## src/rtl/selector_channel.sv

```systemverilog
// Selector channel: drives one device through an initial selection, byte
// transfers (read or write) and ending status, using the classic
// tag-in/tag-out bus handshake. Every output is a flop, loaded from the
// decode of the state being entered.
module selector_channel #(
    parameter int ADDR_DELAY  = 4,
    parameter int TIMEOUT     = 1023,
    parameter int COUNT_WIDTH = 16
) (
    input  logic                   clk,
    input  logic                   reset_n,
    input  logic [7:0]             bus_in,
    output logic [7:0]             bus_out,
    input  logic                   operational_in,
    input  logic                   select_in,
    input  logic                   address_in,
    input  logic                   status_in,
    input  logic                   service_in,
    input  logic                   request_in,
    output logic                   operational_out,
    output logic                   hold_out,
    output logic                   select_out,
    output logic                   address_out,
    output logic                   command_out,
    output logic                   service_out,
    output logic                   suppress_out,
    input  logic [7:0]             address,
    input  logic [7:0]             command,
    input  logic [COUNT_WIDTH-1:0] count,
    input  logic                   start_strobe,
    output logic                   active,
    output logic [7:0]             status,
    output logic                   status_strobe,
    output logic [COUNT_WIDTH-1:0] res_count,
    input  logic [7:0]             tx_data,
    input  logic                   tx_valid,
    output logic                   tx_ready,
    output logic [7:0]             rx_data,
    output logic                   rx_valid,
    output logic [2:0]             result,
    output logic                   done_strobe
);

    typedef enum logic [3:0] {
        IDLE, ADDR_OUT, SEL_OUT, ADDR_IN, CMD_OUT, INIT_STATUS,
        INIT_ACCEPT, SELECTED, DATA, STOP, ENDING, BUSY_ACCEPT
    } state_t;

    localparam int TMAX = (TIMEOUT > ADDR_DELAY) ? TIMEOUT : ADDR_DELAY;
    localparam int TW   = $clog2(TMAX + 1);
    localparam logic [TW-1:0] T_LAST = TW'(TIMEOUT - 1);
    localparam logic [TW-1:0] A_LAST = TW'(ADDR_DELAY - 1);

    localparam logic [2:0] R_OK       = 3'd0;
    localparam logic [2:0] R_NOT_OPER = 3'd1;
    localparam logic [2:0] R_BUSY     = 3'd2;
    localparam logic [2:0] R_UNIT     = 3'd3;
    localparam logic [2:0] R_TIMEOUT  = 3'd4;
    localparam logic [2:0] R_ADDR     = 3'd5;

    state_t                 state_q, state_d;
    logic [TW-1:0]          timer_q, timer_d;
    logic [7:0]             addr_q, addr_d, cmd_q, cmd_d, data_q, data_d;
    logic [COUNT_WIDTH-1:0] res_count_q, res_count_d;
    logic [7:0]             status_q, status_d, rx_data_q, rx_data_d;
    logic [7:0]             bus_out_q, bus_out_d;
    logic [2:0]             result_q, result_d;
    logic                   status_strobe_q, status_strobe_d;
    logic                   rx_valid_q, rx_valid_d, tx_ready_q, tx_ready_d;
    logic                   done_strobe_q, done_strobe_d, active_q, active_d;
    logic                   oper_q, hold_q, hold_d, sel_q, sel_d;
    logic                   addr_out_q, addr_out_d, cmd_out_q, cmd_out_d;
    logic                   svc_out_q, svc_out_d;
    logic                   timed;

    // request_in is part of the bus but this channel never polls devices.
    logic unused_request;
    assign unused_request = request_in;

    // Next-state, datapath and registered-output decode.
    always_comb begin
        state_d         = state_q;
        addr_d          = addr_q;
        cmd_d           = cmd_q;
        data_d          = data_q;
        res_count_d     = res_count_q;
        status_d        = status_q;
        rx_data_d       = rx_data_q;
        result_d        = result_q;
        status_strobe_d = 1'b0;
        rx_valid_d      = 1'b0;
        tx_ready_d      = 1'b0;
        timed           = 1'b0;

        case (state_q)
            IDLE: begin
                if (start_strobe && !select_in && !status_in && !operational_in) begin
                    addr_d      = address;
                    cmd_d       = command;
                    res_count_d = count;
                    state_d     = ADDR_OUT;
                end
            end
            ADDR_OUT: begin
                if (timer_q == A_LAST) state_d = SEL_OUT;
            end
            SEL_OUT: begin
                timed = 1'b1;
                if (operational_in) begin
                    state_d = ADDR_IN;
                end else if (status_in) begin
                    status_d        = bus_in;
                    status_strobe_d = 1'b1;
                    result_d        = R_BUSY;
                    state_d         = BUSY_ACCEPT;
                end else if (select_in) begin
                    result_d = R_NOT_OPER;
                    state_d  = IDLE;
                end
            end
            ADDR_IN: begin
                timed = 1'b1;
                if (address_in) begin
                    if (bus_in == addr_q) begin
                        state_d = CMD_OUT;
                    end else begin
                        result_d = R_ADDR;
                        state_d  = IDLE;
                    end
                end
            end
            CMD_OUT: begin
                timed = 1'b1;
                if (!address_in) state_d = INIT_STATUS;
            end
            INIT_STATUS: begin
                timed = 1'b1;
                if (status_in) begin
                    status_d        = bus_in;
                    status_strobe_d = 1'b1;
                    state_d         = INIT_ACCEPT;
                end
            end
            INIT_ACCEPT: begin
                if (!status_in) begin
                    if (status_q == 8'h00 && cmd_q != 8'h00) begin
                        state_d = SELECTED;
                    end else begin
                        result_d = (cmd_q == 8'h00) ? R_OK : R_UNIT;
                        state_d  = IDLE;
                    end
                end
            end
            BUSY_ACCEPT: begin
                if (!status_in) state_d = IDLE;
            end
            SELECTED: begin
                timed = 1'b1;
                if (service_in) begin
                    if (res_count_q == '0) begin
                        state_d = STOP;
                    end else if (cmd_q[0]) begin
                        // Capture the byte on the accepting edge; the source holds
                        // it until tx_ready is seen on the next clock.
                        if (tx_valid) begin
                            data_d     = tx_data;
                            tx_ready_d = 1'b1;
                            state_d    = DATA;
                        end
                    end else begin
                        rx_data_d  = bus_in;
                        rx_valid_d = 1'b1;
                        state_d    = DATA;
                    end
                end else if (status_in) begin
                    status_d        = bus_in;
                    status_strobe_d = 1'b1;
                    state_d         = ENDING;
                end
            end
            DATA: begin
                if (!service_in) begin
                    if (res_count_q != '0) res_count_d = res_count_q - COUNT_WIDTH'(1);
                    state_d = SELECTED;
                end
            end
            STOP: begin
                timed = 1'b1;
                if (!service_in) state_d = SELECTED;
            end
            ENDING: begin
                timed = 1'b1;
                if (!status_in) begin
                    if (status_q[2]) begin
                        result_d = (status_q == 8'h0C) ? R_OK : R_UNIT;
                        state_d  = IDLE;
                    end else begin
                        state_d = SELECTED;
                    end
                end
            end
            default: state_d = IDLE;
        endcase

        // A device that stays silent for TIMEOUT clocks in a waiting state is abandoned.
        if (timed && state_d == state_q && timer_q == T_LAST) begin
            result_d = R_TIMEOUT;
            state_d  = IDLE;
        end

        if (state_d != state_q)  timer_d = '0;
        else if (timer_q != '1)  timer_d = timer_q + TW'(1);
        else                     timer_d = timer_q;

        addr_out_d    = (state_d == ADDR_OUT) || (state_d == SEL_OUT);
        hold_d        = (state_d != IDLE) && (state_d != ADDR_OUT);
        sel_d         = hold_d;
        cmd_out_d     = (state_d == CMD_OUT) || (state_d == STOP);
        svc_out_d     = (state_d == INIT_ACCEPT) || (state_d == BUSY_ACCEPT) ||
                        (state_d == DATA) || (state_d == ENDING);
        active_d      = (state_d != IDLE);
        done_strobe_d = (state_q != IDLE) && (state_d == IDLE);

        case (state_d)
            ADDR_OUT, SEL_OUT: bus_out_d = addr_d;
            CMD_OUT:           bus_out_d = cmd_d;
            DATA:              bus_out_d = cmd_d[0] ? data_d : 8'h00;
            default:           bus_out_d = 8'h00;
        endcase
    end

    // State and output registers; reset drops every tag at once.
    always_ff @(posedge clk or negedge reset_n) begin
        if (!reset_n) begin
            state_q         <= IDLE;
            timer_q         <= '0;
            addr_q          <= '0;
            cmd_q           <= '0;
            data_q          <= '0;
            res_count_q     <= '0;
            status_q        <= '0;
            rx_data_q       <= '0;
            result_q        <= '0;
            bus_out_q       <= '0;
            status_strobe_q <= 1'b0;
            rx_valid_q      <= 1'b0;
            tx_ready_q      <= 1'b0;
            done_strobe_q   <= 1'b0;
            active_q        <= 1'b0;
            oper_q          <= 1'b0;
            hold_q          <= 1'b0;
            sel_q           <= 1'b0;
            addr_out_q      <= 1'b0;
            cmd_out_q       <= 1'b0;
            svc_out_q       <= 1'b0;
        end else begin
            state_q         <= state_d;
            timer_q         <= timer_d;
            addr_q          <= addr_d;
            cmd_q           <= cmd_d;
            data_q          <= data_d;
            res_count_q     <= res_count_d;
            status_q        <= status_d;
            rx_data_q       <= rx_data_d;
            result_q        <= result_d;
            bus_out_q       <= bus_out_d;
            status_strobe_q <= status_strobe_d;
            rx_valid_q      <= rx_valid_d;
            tx_ready_q      <= tx_ready_d;
            done_strobe_q   <= done_strobe_d;
            active_q        <= active_d;
            oper_q          <= 1'b1;
            hold_q          <= hold_d;
            sel_q           <= sel_d;
            addr_out_q      <= addr_out_d;
            cmd_out_q       <= cmd_out_d;
            svc_out_q       <= svc_out_d;
        end
    end

    assign bus_out         = bus_out_q;
    assign operational_out = oper_q;
    assign hold_out        = hold_q;
    assign select_out      = sel_q;
    assign address_out     = addr_out_q;
    assign command_out     = cmd_out_q;
    assign service_out     = svc_out_q;
    assign suppress_out    = 1'b0;
    assign active          = active_q;
    assign status          = status_q;
    assign status_strobe   = status_strobe_q;
    assign res_count       = res_count_q;
    assign tx_ready        = tx_ready_q;
    assign rx_data         = rx_data_q;
    assign rx_valid        = rx_valid_q;
    assign result          = result_q;
    assign done_strobe     = done_strobe_q;

endmodule

```

## config.mk

```make
export PLATFORM = asap7
export DESIGN_NAME = selector_channel
export DESIGN_NICKNAME = d
export VERILOG_FILES = /design/src/rtl/selector_channel.sv
export SDC_FILE = /design/constraint.sdc
export NUM_CORES = 1
export LEC_CHECK = 0
export BUFFER_PORTS_ARGS = -buffer_cell BUFx2_ASAP7_75t_R
export CORE_ASPECT_RATIO = 0.7
export CORE_MARGIN = 1
export CORE_UTILIZATION = 57
export CORNER = BC
export CTS_CLUSTER_DIAMETER = 25
export DETAILED_ROUTE_END_ITERATION = 16
export GPL_ROUTABILITY_DRIVEN = 0
export PLACE_DENSITY = 0.82
export SYNTH_ARGS = -nofsm -noshare
export SYNTH_HDL_FRONTEND = slang
export SYNTH_SLANG_ARGS = --single-unit
```

## constraint.sdc

```tcl
# times in ps, capacitances in fF
create_clock -name clk -period 380 [get_ports clk]
set_clock_uncertainty 5 [all_clocks]
set_input_delay 38 -clock clk [delete_from_list [all_inputs] [get_ports clk]]
set_output_delay 38 -clock clk [all_outputs]
set_load 5 [all_outputs]
```

# Word level (Yosys, flattened, before mapping)
# Cells that the tools add are included.
[word_totals]
out_inout_bits = 55
reg_bits = 91
[op_classes]
addsub = 2
n_reduce_logical = 36
muxes = 70
bitwise_logic = 2
n_eq_ne = 40
[ops]
columns = ["op", "n"]
rows = [
  ["8-bit 2-to-1 mux", 13],
  ["4-bit 2-to-1 mux", 18],
  ["16-bit 2-to-1 mux", 3],
  ["8-bit one-hot mux with 3 select lines", 2],
  ["4-bit one-hot mux with 11 select lines", 1],
  ["3-bit 2-to-1 mux", 13],
  ["4-bit equality test (second input constant)", 8],
  ["16-bit one-hot mux with 2 select lines", 1],
  ["4-bit by 3-bit equality test with 1-bit output (second input constant)", 6],
  ["3-bit != test (second input constant)", 7],
  ["10-bit 2-to-1 mux", 2],
  ["16-bit logical NOT", 1],
  ["8-bit logical NOT", 2],
  ["16-bit nonzero test", 1],
  ["16-bit by 1-bit subtractor with 16-bit output (second input constant)", 1],
  ["1-bit 2-to-1 mux", 13],
  ["4-bit by 2-bit equality test with 1-bit output (second input constant)", 3],
  ["3-bit one-hot mux with 4 select lines", 1],
  ["10-bit by 1-bit adder with 10-bit output (second input constant)", 1],
  ["10-bit equality test (second input constant)", 1],
  ["10-bit by 2-bit equality test with 1-bit output (second input constant)", 1],
  ["10-bit != test (second input constant)", 1],
  ["2-bit != test (second input constant)", 5],
  ["9-bit AND reduction", 1],
  ["23 further kinds", 44],
]

# Depth between registers and ports, before layout
# Gate-level depths: netlist of the first run.
[depth]
word_depth = 14
depth_mapped = 12
ltp_nobuf = 9

# Worst setup path before layout of the first run
# No wires, ideal clock.
[synth_path]
kind = "register to register"
startpoint = "register res_count_q[0], in the netlist res_count[0]"
endpoint = "register bus_out_q[0], in the netlist bus_out[0]"
setup_slack_ps = 57.5
path_stages_with_launch = 10
path_buffers = 0
synth_period_minus_slack_ps = 322.5
required_ps = 360.2
arrival_time_ps = 302.7
setup_time_ps = 14.8
path_cell_list = "DFFASRHQNx1 -> AND4x2 -> AND4x2 -> AND5x2 -> OR3x2 -> AND5x2 -> AO221x2 -> OR2x2 -> AND4x2 -> AO221x2"
[synth_between]
elab_chain_len = 11
word_cells_on_any_way = 18
[synth_lines]
columns = ["item", "line", "text"]
rows = [
  ["start, declared", "64", "logic [COUNT_WIDTH-1:0] res_count_q, res_count_d;"],
  ["start signal, assigned", "262", "res_count_q <= res_count_d;"],
  ["16-bit logical NOT *", "160", "if (res_count_q == '0) begin"],
  ["4-bit 2-to-1 mux", "160", ""],
  ["4-bit 2-to-1 mux", "159", "if (service_in) begin"],
  ["4-bit one-hot mux with 11 select lines", "95", "case (state_q)"],
  ["4-bit equality test", "206", "if (timed && state_d == state_q && timer_q == T_LAST) begin"],
  ["1-bit logical AND (2 in series)", "206", ""],
  ["4-bit 2-to-1 mux", "206", ""],
  ["4-bit by 1-bit equality test with 1-bit output or 4-bit by 2-bit equality test with 1-bit output (tied branches)", "224", "case (state_d)"],
  ["2-bit OR reduction", "224", ""],
  ["8-bit one-hot mux with 3 select lines *", "224", ""],
  ["net bus_out_d[0]", "66", "logic [7:0] bus_out_q, bus_out_d;"],
  ["end signal, assigned", "266", "bus_out_q <= bus_out_d;"],
  ["end, declared", "66", ""],
]
# Mark *: on every way through the listed nets, which the timed path passes. The rest lies on a longest branch.
# A chain may end at the register's enable or synchronous reset.

# Worst setup path in the final report of the first run
# Ends and elaborated chain as after synthesis.

==> impl_metrics.yaml, run 1 <==
logic_synthesis:
  ys_ff_latch: 91
  yosysWarnings: 1
  ys_seq_area_frac: 0.423
  netlist_area_sq_um: 81.6
  syn-instance-count: 599
  post_synth.cell_area_avg_sq_um: 0.136
  synth_top_area_cell: "DFFASRHQNx1"
  synth_top_area_frac: 0.423
  synthArstFlopShare: 1.00
  ys.flop_type: "DFFASRHQNx1"
  yosys-top-cells-area: "DFFASRHQNx1 (42%), AO21x1 (5.7%), NAND2x1 (5.5%)"
  ys_types: 44
routing:
  routedWlPerCell_um: 2.07
  postRouteAntennaNets: 0
  wl_m4_um: 285
  drt-pass1-iter-count: 4
  num_vias: 6658
  drc: 0
  finalWirelength_um: 1860
  m3_length_um: 860
  routedLengthm2_um: 629
  viasPerCell: 7.40
  dr.first_iter.drc_count: 221
power:
  power_density_mw_per_mm2: 21900
  p_leak_uw: 0.0500
  ir_drop_v: 0.00738
layout:
  final_common_cell: "BUFx2"
  area_growth_pct: 20.8
  layout.cells.non_filler: 900
  final_cell_mix: "BUFx2 (145), TIEHIx1 (92), DFFASRHQNx1 (91)"
  diodes: 0
  nets: 882
  fillers: 733
  drive_gt1_frac: 0.344
sta:
  setup_tns_ps: 0
  rsz0062_at_grt: "false"
  period_share: 0.939
  relSlewSlack: 0.470
  tightest_slew_ps: 169
  max_freq_ghz: 2.80
  finalSetupViolCount: 0
  hold_viol: 0
  whs_ps: 6.03
  slew_viol_final: 0
  min_period_ps: 357
die:
  die_w_um: 16.3
  initial_core_util: 0.589
  design.core.area_sq_um: 139
  die_h_um: 12.0
  fp-row-count: 36
  io-pin-count: 113
  die_area_sq_um: 196
clock_tree:
  insertion_delay_ps: 50
  ctsResizeCount: 0
  cts_num_sinks: 91
  cts_root_buf: "BUFx4"
  cts_buffers: 9
  clockBufferDepth: 2
  htree_levels: 3
  clk_pin_slew_ps: 22
  cts_tree: "built"
status:
  status: "completed"
global_routing:
  grt_first_pass_wirelength_um: 2950
  grt_use_m3: 0.214
  first_global_vias: 6119
  top_usage_layer: "M2"
  grtUsageTotal: 0.115
  grt_max_degree: 48
  globalRouteOverflowTotal: 0
  gr-usage-m4: 0.0370
  grt_use_m2: 0.280
setup_path:
  critical_path_class: "reg -> reg"
  endpoint_kind: "flip-flop"
  crit_fanout: 9
  cp-start-kind: "flip-flop"
  cp.required_ps: 410
  reg2regPathDepth: 9
  arrival_ps: 387
  ff2ff_setup_slack_ps: 23
placed_design:
  post-dp-hpwl_um: 1400
  place_inst: 851
  io_buffer_count: 110
hold_path:
  hold_path_class: "in -> reg"
  min_path_cells: 4
job:
  maxCapViolCount: 0
final cells by class:
| type | count | area [sq um] | share of cell area |
|---|---|---|---|
| inverter | 77 | 3.40 | 0.0345 |
| clock inverter | 3 | 0.262 | 0.00266 |
| clock buffer | 12 | 1.40 | 0.0142 |
| multi-input combinational | 397 | 41.2 | 0.418 |
| tie | 93 | 4.07 | 0.0413 |
| tap | 72 | 2.10 | 0.0213 |
| timing repair buffer | 155 | 11.6 | 0.118 |
| sequential | 91 | 34.5 | 0.350 |
where the power goes:
group	switching [uW]	leakage, uW	total [uW]	internal, uW
Combinational	682	0.0383	1260	575
Clock	124	0.00130	219	94.7
Sequential	137	0.0105	687	550
Total	943	0.0500	2160	1220
sequential cells by signal (all words and copies together), names as in the netlist, 3 cells and up:
name / cells
res_count: 16
timer_q: 10
addr_q: 8
bus_out: 8
cmd_q: 8
data_q: 8
rx_data: 8
status: 8
state_q: 4
result: 3
cell usage after synthesis (2+ instances only):
master       instances
AO221x1              7
INVx1               75
AND4x1              24
AO21x1              53
NAND2x1             51
OR3x1               19
BUFx2               26
AND5x2               2
AO221x2              3
OR5x1                4
AND3x1              37
NOR2x1              21
OA33x2               2
OAI21x1             12
NAND3x1              4
AO22x1              13
OA21x2              34
BUFx3                6
AND4x2               3
OR2x2               10
XOR2x2               3
OA211x2              4
DFFASRHQNx1         91
AOI21x1             11
INVx2                2
AOI211x1             4
XNOR2x2             11
OR4x1               15
AND2x2              33
AND5x1               5
what timing repair did:
item,in CTS,in global routing
hold buffers,34,0
endpoints found under the hold margin,38,0
setup buffers,0,0
final timing paths:
check / from / end
min in group asynchronous: reset_n / data_q[7]
max in group asynchronous: reset_n / status[2]
worst max register to register: res_count[0] / bus_out[0]
worst max-delay path: res_count[0] / bus_out[0]
worst min-delay path: count[8] / res_count[8]
worst min register to register: result[1] / result[1]
logic make-up (layout without fill, tap and decap cells):
group,after synthesis,in the layout,share of synthesized area
flip-flops,91,91,0.423
XOR/XNOR,14,14,0.0275
AO/OA/AOI/OAI,151,151,0.205
AND/OR/NAND/NOR,232,232,0.272
other,2,93,0.00107
buffers and inverters,109,247,0.0713
worst max-delay path, cell delays in order, from the launching register on:
cell         delay [ps]
DFFASRHQNx1          58
AND4x2               36
AND4x2               35
AND5x2               36
OR3x2                21
AND5x2               29
AO221x2              26
OR2x2                24
AND4x2               39
AO221x2              27
stage by stage:
stage	util	setup slack, ps	instance area [sq um]	power (uW)
finish	0.711	23.2	98.6	2160
CTS	0.711	27.9	98.6	2160
floorplan	-	57.5	85.6	1720
global route	0.711	20.3	98.6	2230
detailed placement	0.681	33.2	94.4	1930
global placement	0.681	37.0	94.4	1910
routing by layer:
| metal | share of wire | up-vias |
|---|---|---|
| M4 | 0.15 | 95 |
| M3 | 0.46 | 615 |
| M7 | 0 | - |
| M5 | 0.046 | 0 |
| M6 | 0 | 0 |
| M1 | - | 2435 |
| M2 | 0.34 | 3513 |
(Power assumes the default switching activity.)
==> run 2, diff against run 1 <==
GPL_TIMING_DRIVEN = 0   (was default)
==> impl_metrics.yaml, run 2 (synthesized netlist as in run 1, its figures left out) <==
sta:
  min_period_ps: 352
  rsz0062_at_grt: "false"
  setup_tns_ps: 0
  slew_viol_final: 0
  max_freq_ghz: 2.84
  relSlewSlack: 0.725
  finalSetupViolCount: 0
  tightest_slew_ps: 87.9
  hold_viol: 0
  period_share: 0.927
routing:
  routedLengthm2_um: 662
  drc: 0
  m3_length_um: 861
  postRouteAntennaNets: 0
  wl_m4_um: 312
  drt-pass1-iter-count: 4
  routedWlPerCell_um: 2.07
  dr.first_iter.drc_count: 210
  finalWirelength_um: 1920
  num_vias: 6887
  viasPerCell: 7.45
placed_design:
  io_buffer_count: 110
  post-dp-hpwl_um: 1450
die:
  design.core.area_sq_um: 139
  die_w_um: 16.3
  io-pin-count: 113
  fp-row-count: 36
  die_area_sq_um: 196
  initial_core_util: 0.589
  die_h_um: 12.0
job:
  maxCapViolCount: 0
power:
  ir_drop_v: 0.00657
  power_density_mw_per_mm2: 21600
  total_power_uw: 2190
  p_leak_uw: 0.0519
clock_tree:
  cts_num_sinks: 91
  postCtsSetupRepairBufs: 0
  cts_root_buf: "BUFx4"
  cts_tree: "built"
  htree_levels: 3
  cts_buffers: 9
  clockBufferDepth: 2
  insertion_delay_ps: 51
  clk_pin_slew_ps: 24
global_routing:
  grtUsageTotal: 0.116
  grt_first_pass_wirelength_um: 2970
  grt_max_degree: 92
  first_global_vias: 6057
  globalRouteOverflowTotal: 0
setup_path:
  path_common_cell: "AND4x2"
  critical_path.top_delay_family: "simple AND/OR/NAND/NOR gates"
  crit_fanout: 9
  path_cells: "AND4x2, AND4x2, AND5x2, OR3x2, AND5x2, AO221x2, OR2x2, AND4x2, AO221x2"
  cp.required_ps: 413
  r2r_start: "res_count[1]"
  reg2regPathDepth: 9
  critPathMaxStageDelay_ps: 57
  endpoint_kind: "flip-flop"
  reg2reg_to: "bus_out[0]"
  critical_path_class: "reg -> reg"
  cp_num_cells: 9
  critPathLaunch: "res_count[1]"
  critPathCapture: "bus_out[0]"
  cp-start-kind: "flip-flop"
  ff2ff_setup_slack_ps: 28
  crit_buf_inv: 0
  arrival_ps: 385
  crit_path_top_delay_cell: "DFFASRHQNx1"
status:
  status: "completed"
layout:
  nets: 906
  diodes: 0
  drive_gt1_frac: 0.363
  final_common_cell: "BUFx2"
  area_growth_pct: 24.2
  final_cell_mix: "BUFx2 (172), TIEHIx1 (92), DFFASRHQNx1 (91)"
  largest_reg_flops: 16
  fillers: 717
hold_path:
  hold_path_class: "in -> async"
[run 2: cell count changes in the layout (fill, tap and decap cells not counted), moves of 2 or more]
cell	delta
BUFx3	-2
BUFx16f	+2
BUFx6f	-3
CKINVDCx5p33	+3
BUFx2	+27
[run 2: repair_timing]
item / 4_1_cts / 5_1_grt
hold endpoints to repair: 41 / 24
hold buffers: 34 / 1
gates resized for setup: 0 / 0
[run 2: final cells by class]
class                      instances  area, sq um  share of cell area
buffer                            32         2.42              0.0239
clock buffer                      10        0.991             0.00978
clock inverter                     6         1.49              0.0147
inverter                          77         3.40              0.0335
multi-input combinational        397         41.2               0.406
sequential                        91         34.5               0.340
tap                               72         2.10              0.0207
tie                               93         4.07              0.0401
timing repair buffer             147         11.2               0.111
[run 2: layer usage]
layer,global-route usage,share of wire,up-vias
M7,0,0,-
M6,0,0,0
M5,0.0343,0.041,2
M4,0.0352,0.16,94
M3,0.206,0.45,676
M2,0.298,0.35,3631
M1,-,-,2484
[run 2: how the worst min path moves through the flow]
stage	startpoint	endpoint	slack (ps)
6_report	reset_n	bus_out[7]	3
2_1_floorplan	reset_n	active	16
5_1_grt	reset_n	bus_out[7]	3
3_5_place_dp	result[0]	result[0]	39
4_1_cts	count[2]	res_count[2]	5
3_3_place_gp	result[0]	result[0]	38
[run 2: report_power, final]
| group | total [uW] | internal (uW) | switching, uW |
|---|---|---|---|
| clock | 218 | 74.8 | 143 |
| combinational | 1300 | 594 | 709 |
| sequential | 673 | 550 | 124 |
| total | 2190 | 1220 | 976 |
[run 2: metrics by stage]
stage | util | cells | instance area (sq um) | hold WS (ps) | setup slack [ps]
final | 0.732 | 925 | 101 | 2.72 | 27.9
after global routing | 0.732 | 925 | 101 | 3.10 | 23.2
after CTS | 0.726 | 922 | 101 | 4.93 | 32.4
after detailed placement | 0.691 | 872 | 95.7 | 39.1 | 36.9
after global placement | 0.691 | 872 | 95.7 | 38.5 | 37.9
after floorplan | - | 690 | 85.6 | 16.1 | 57.5
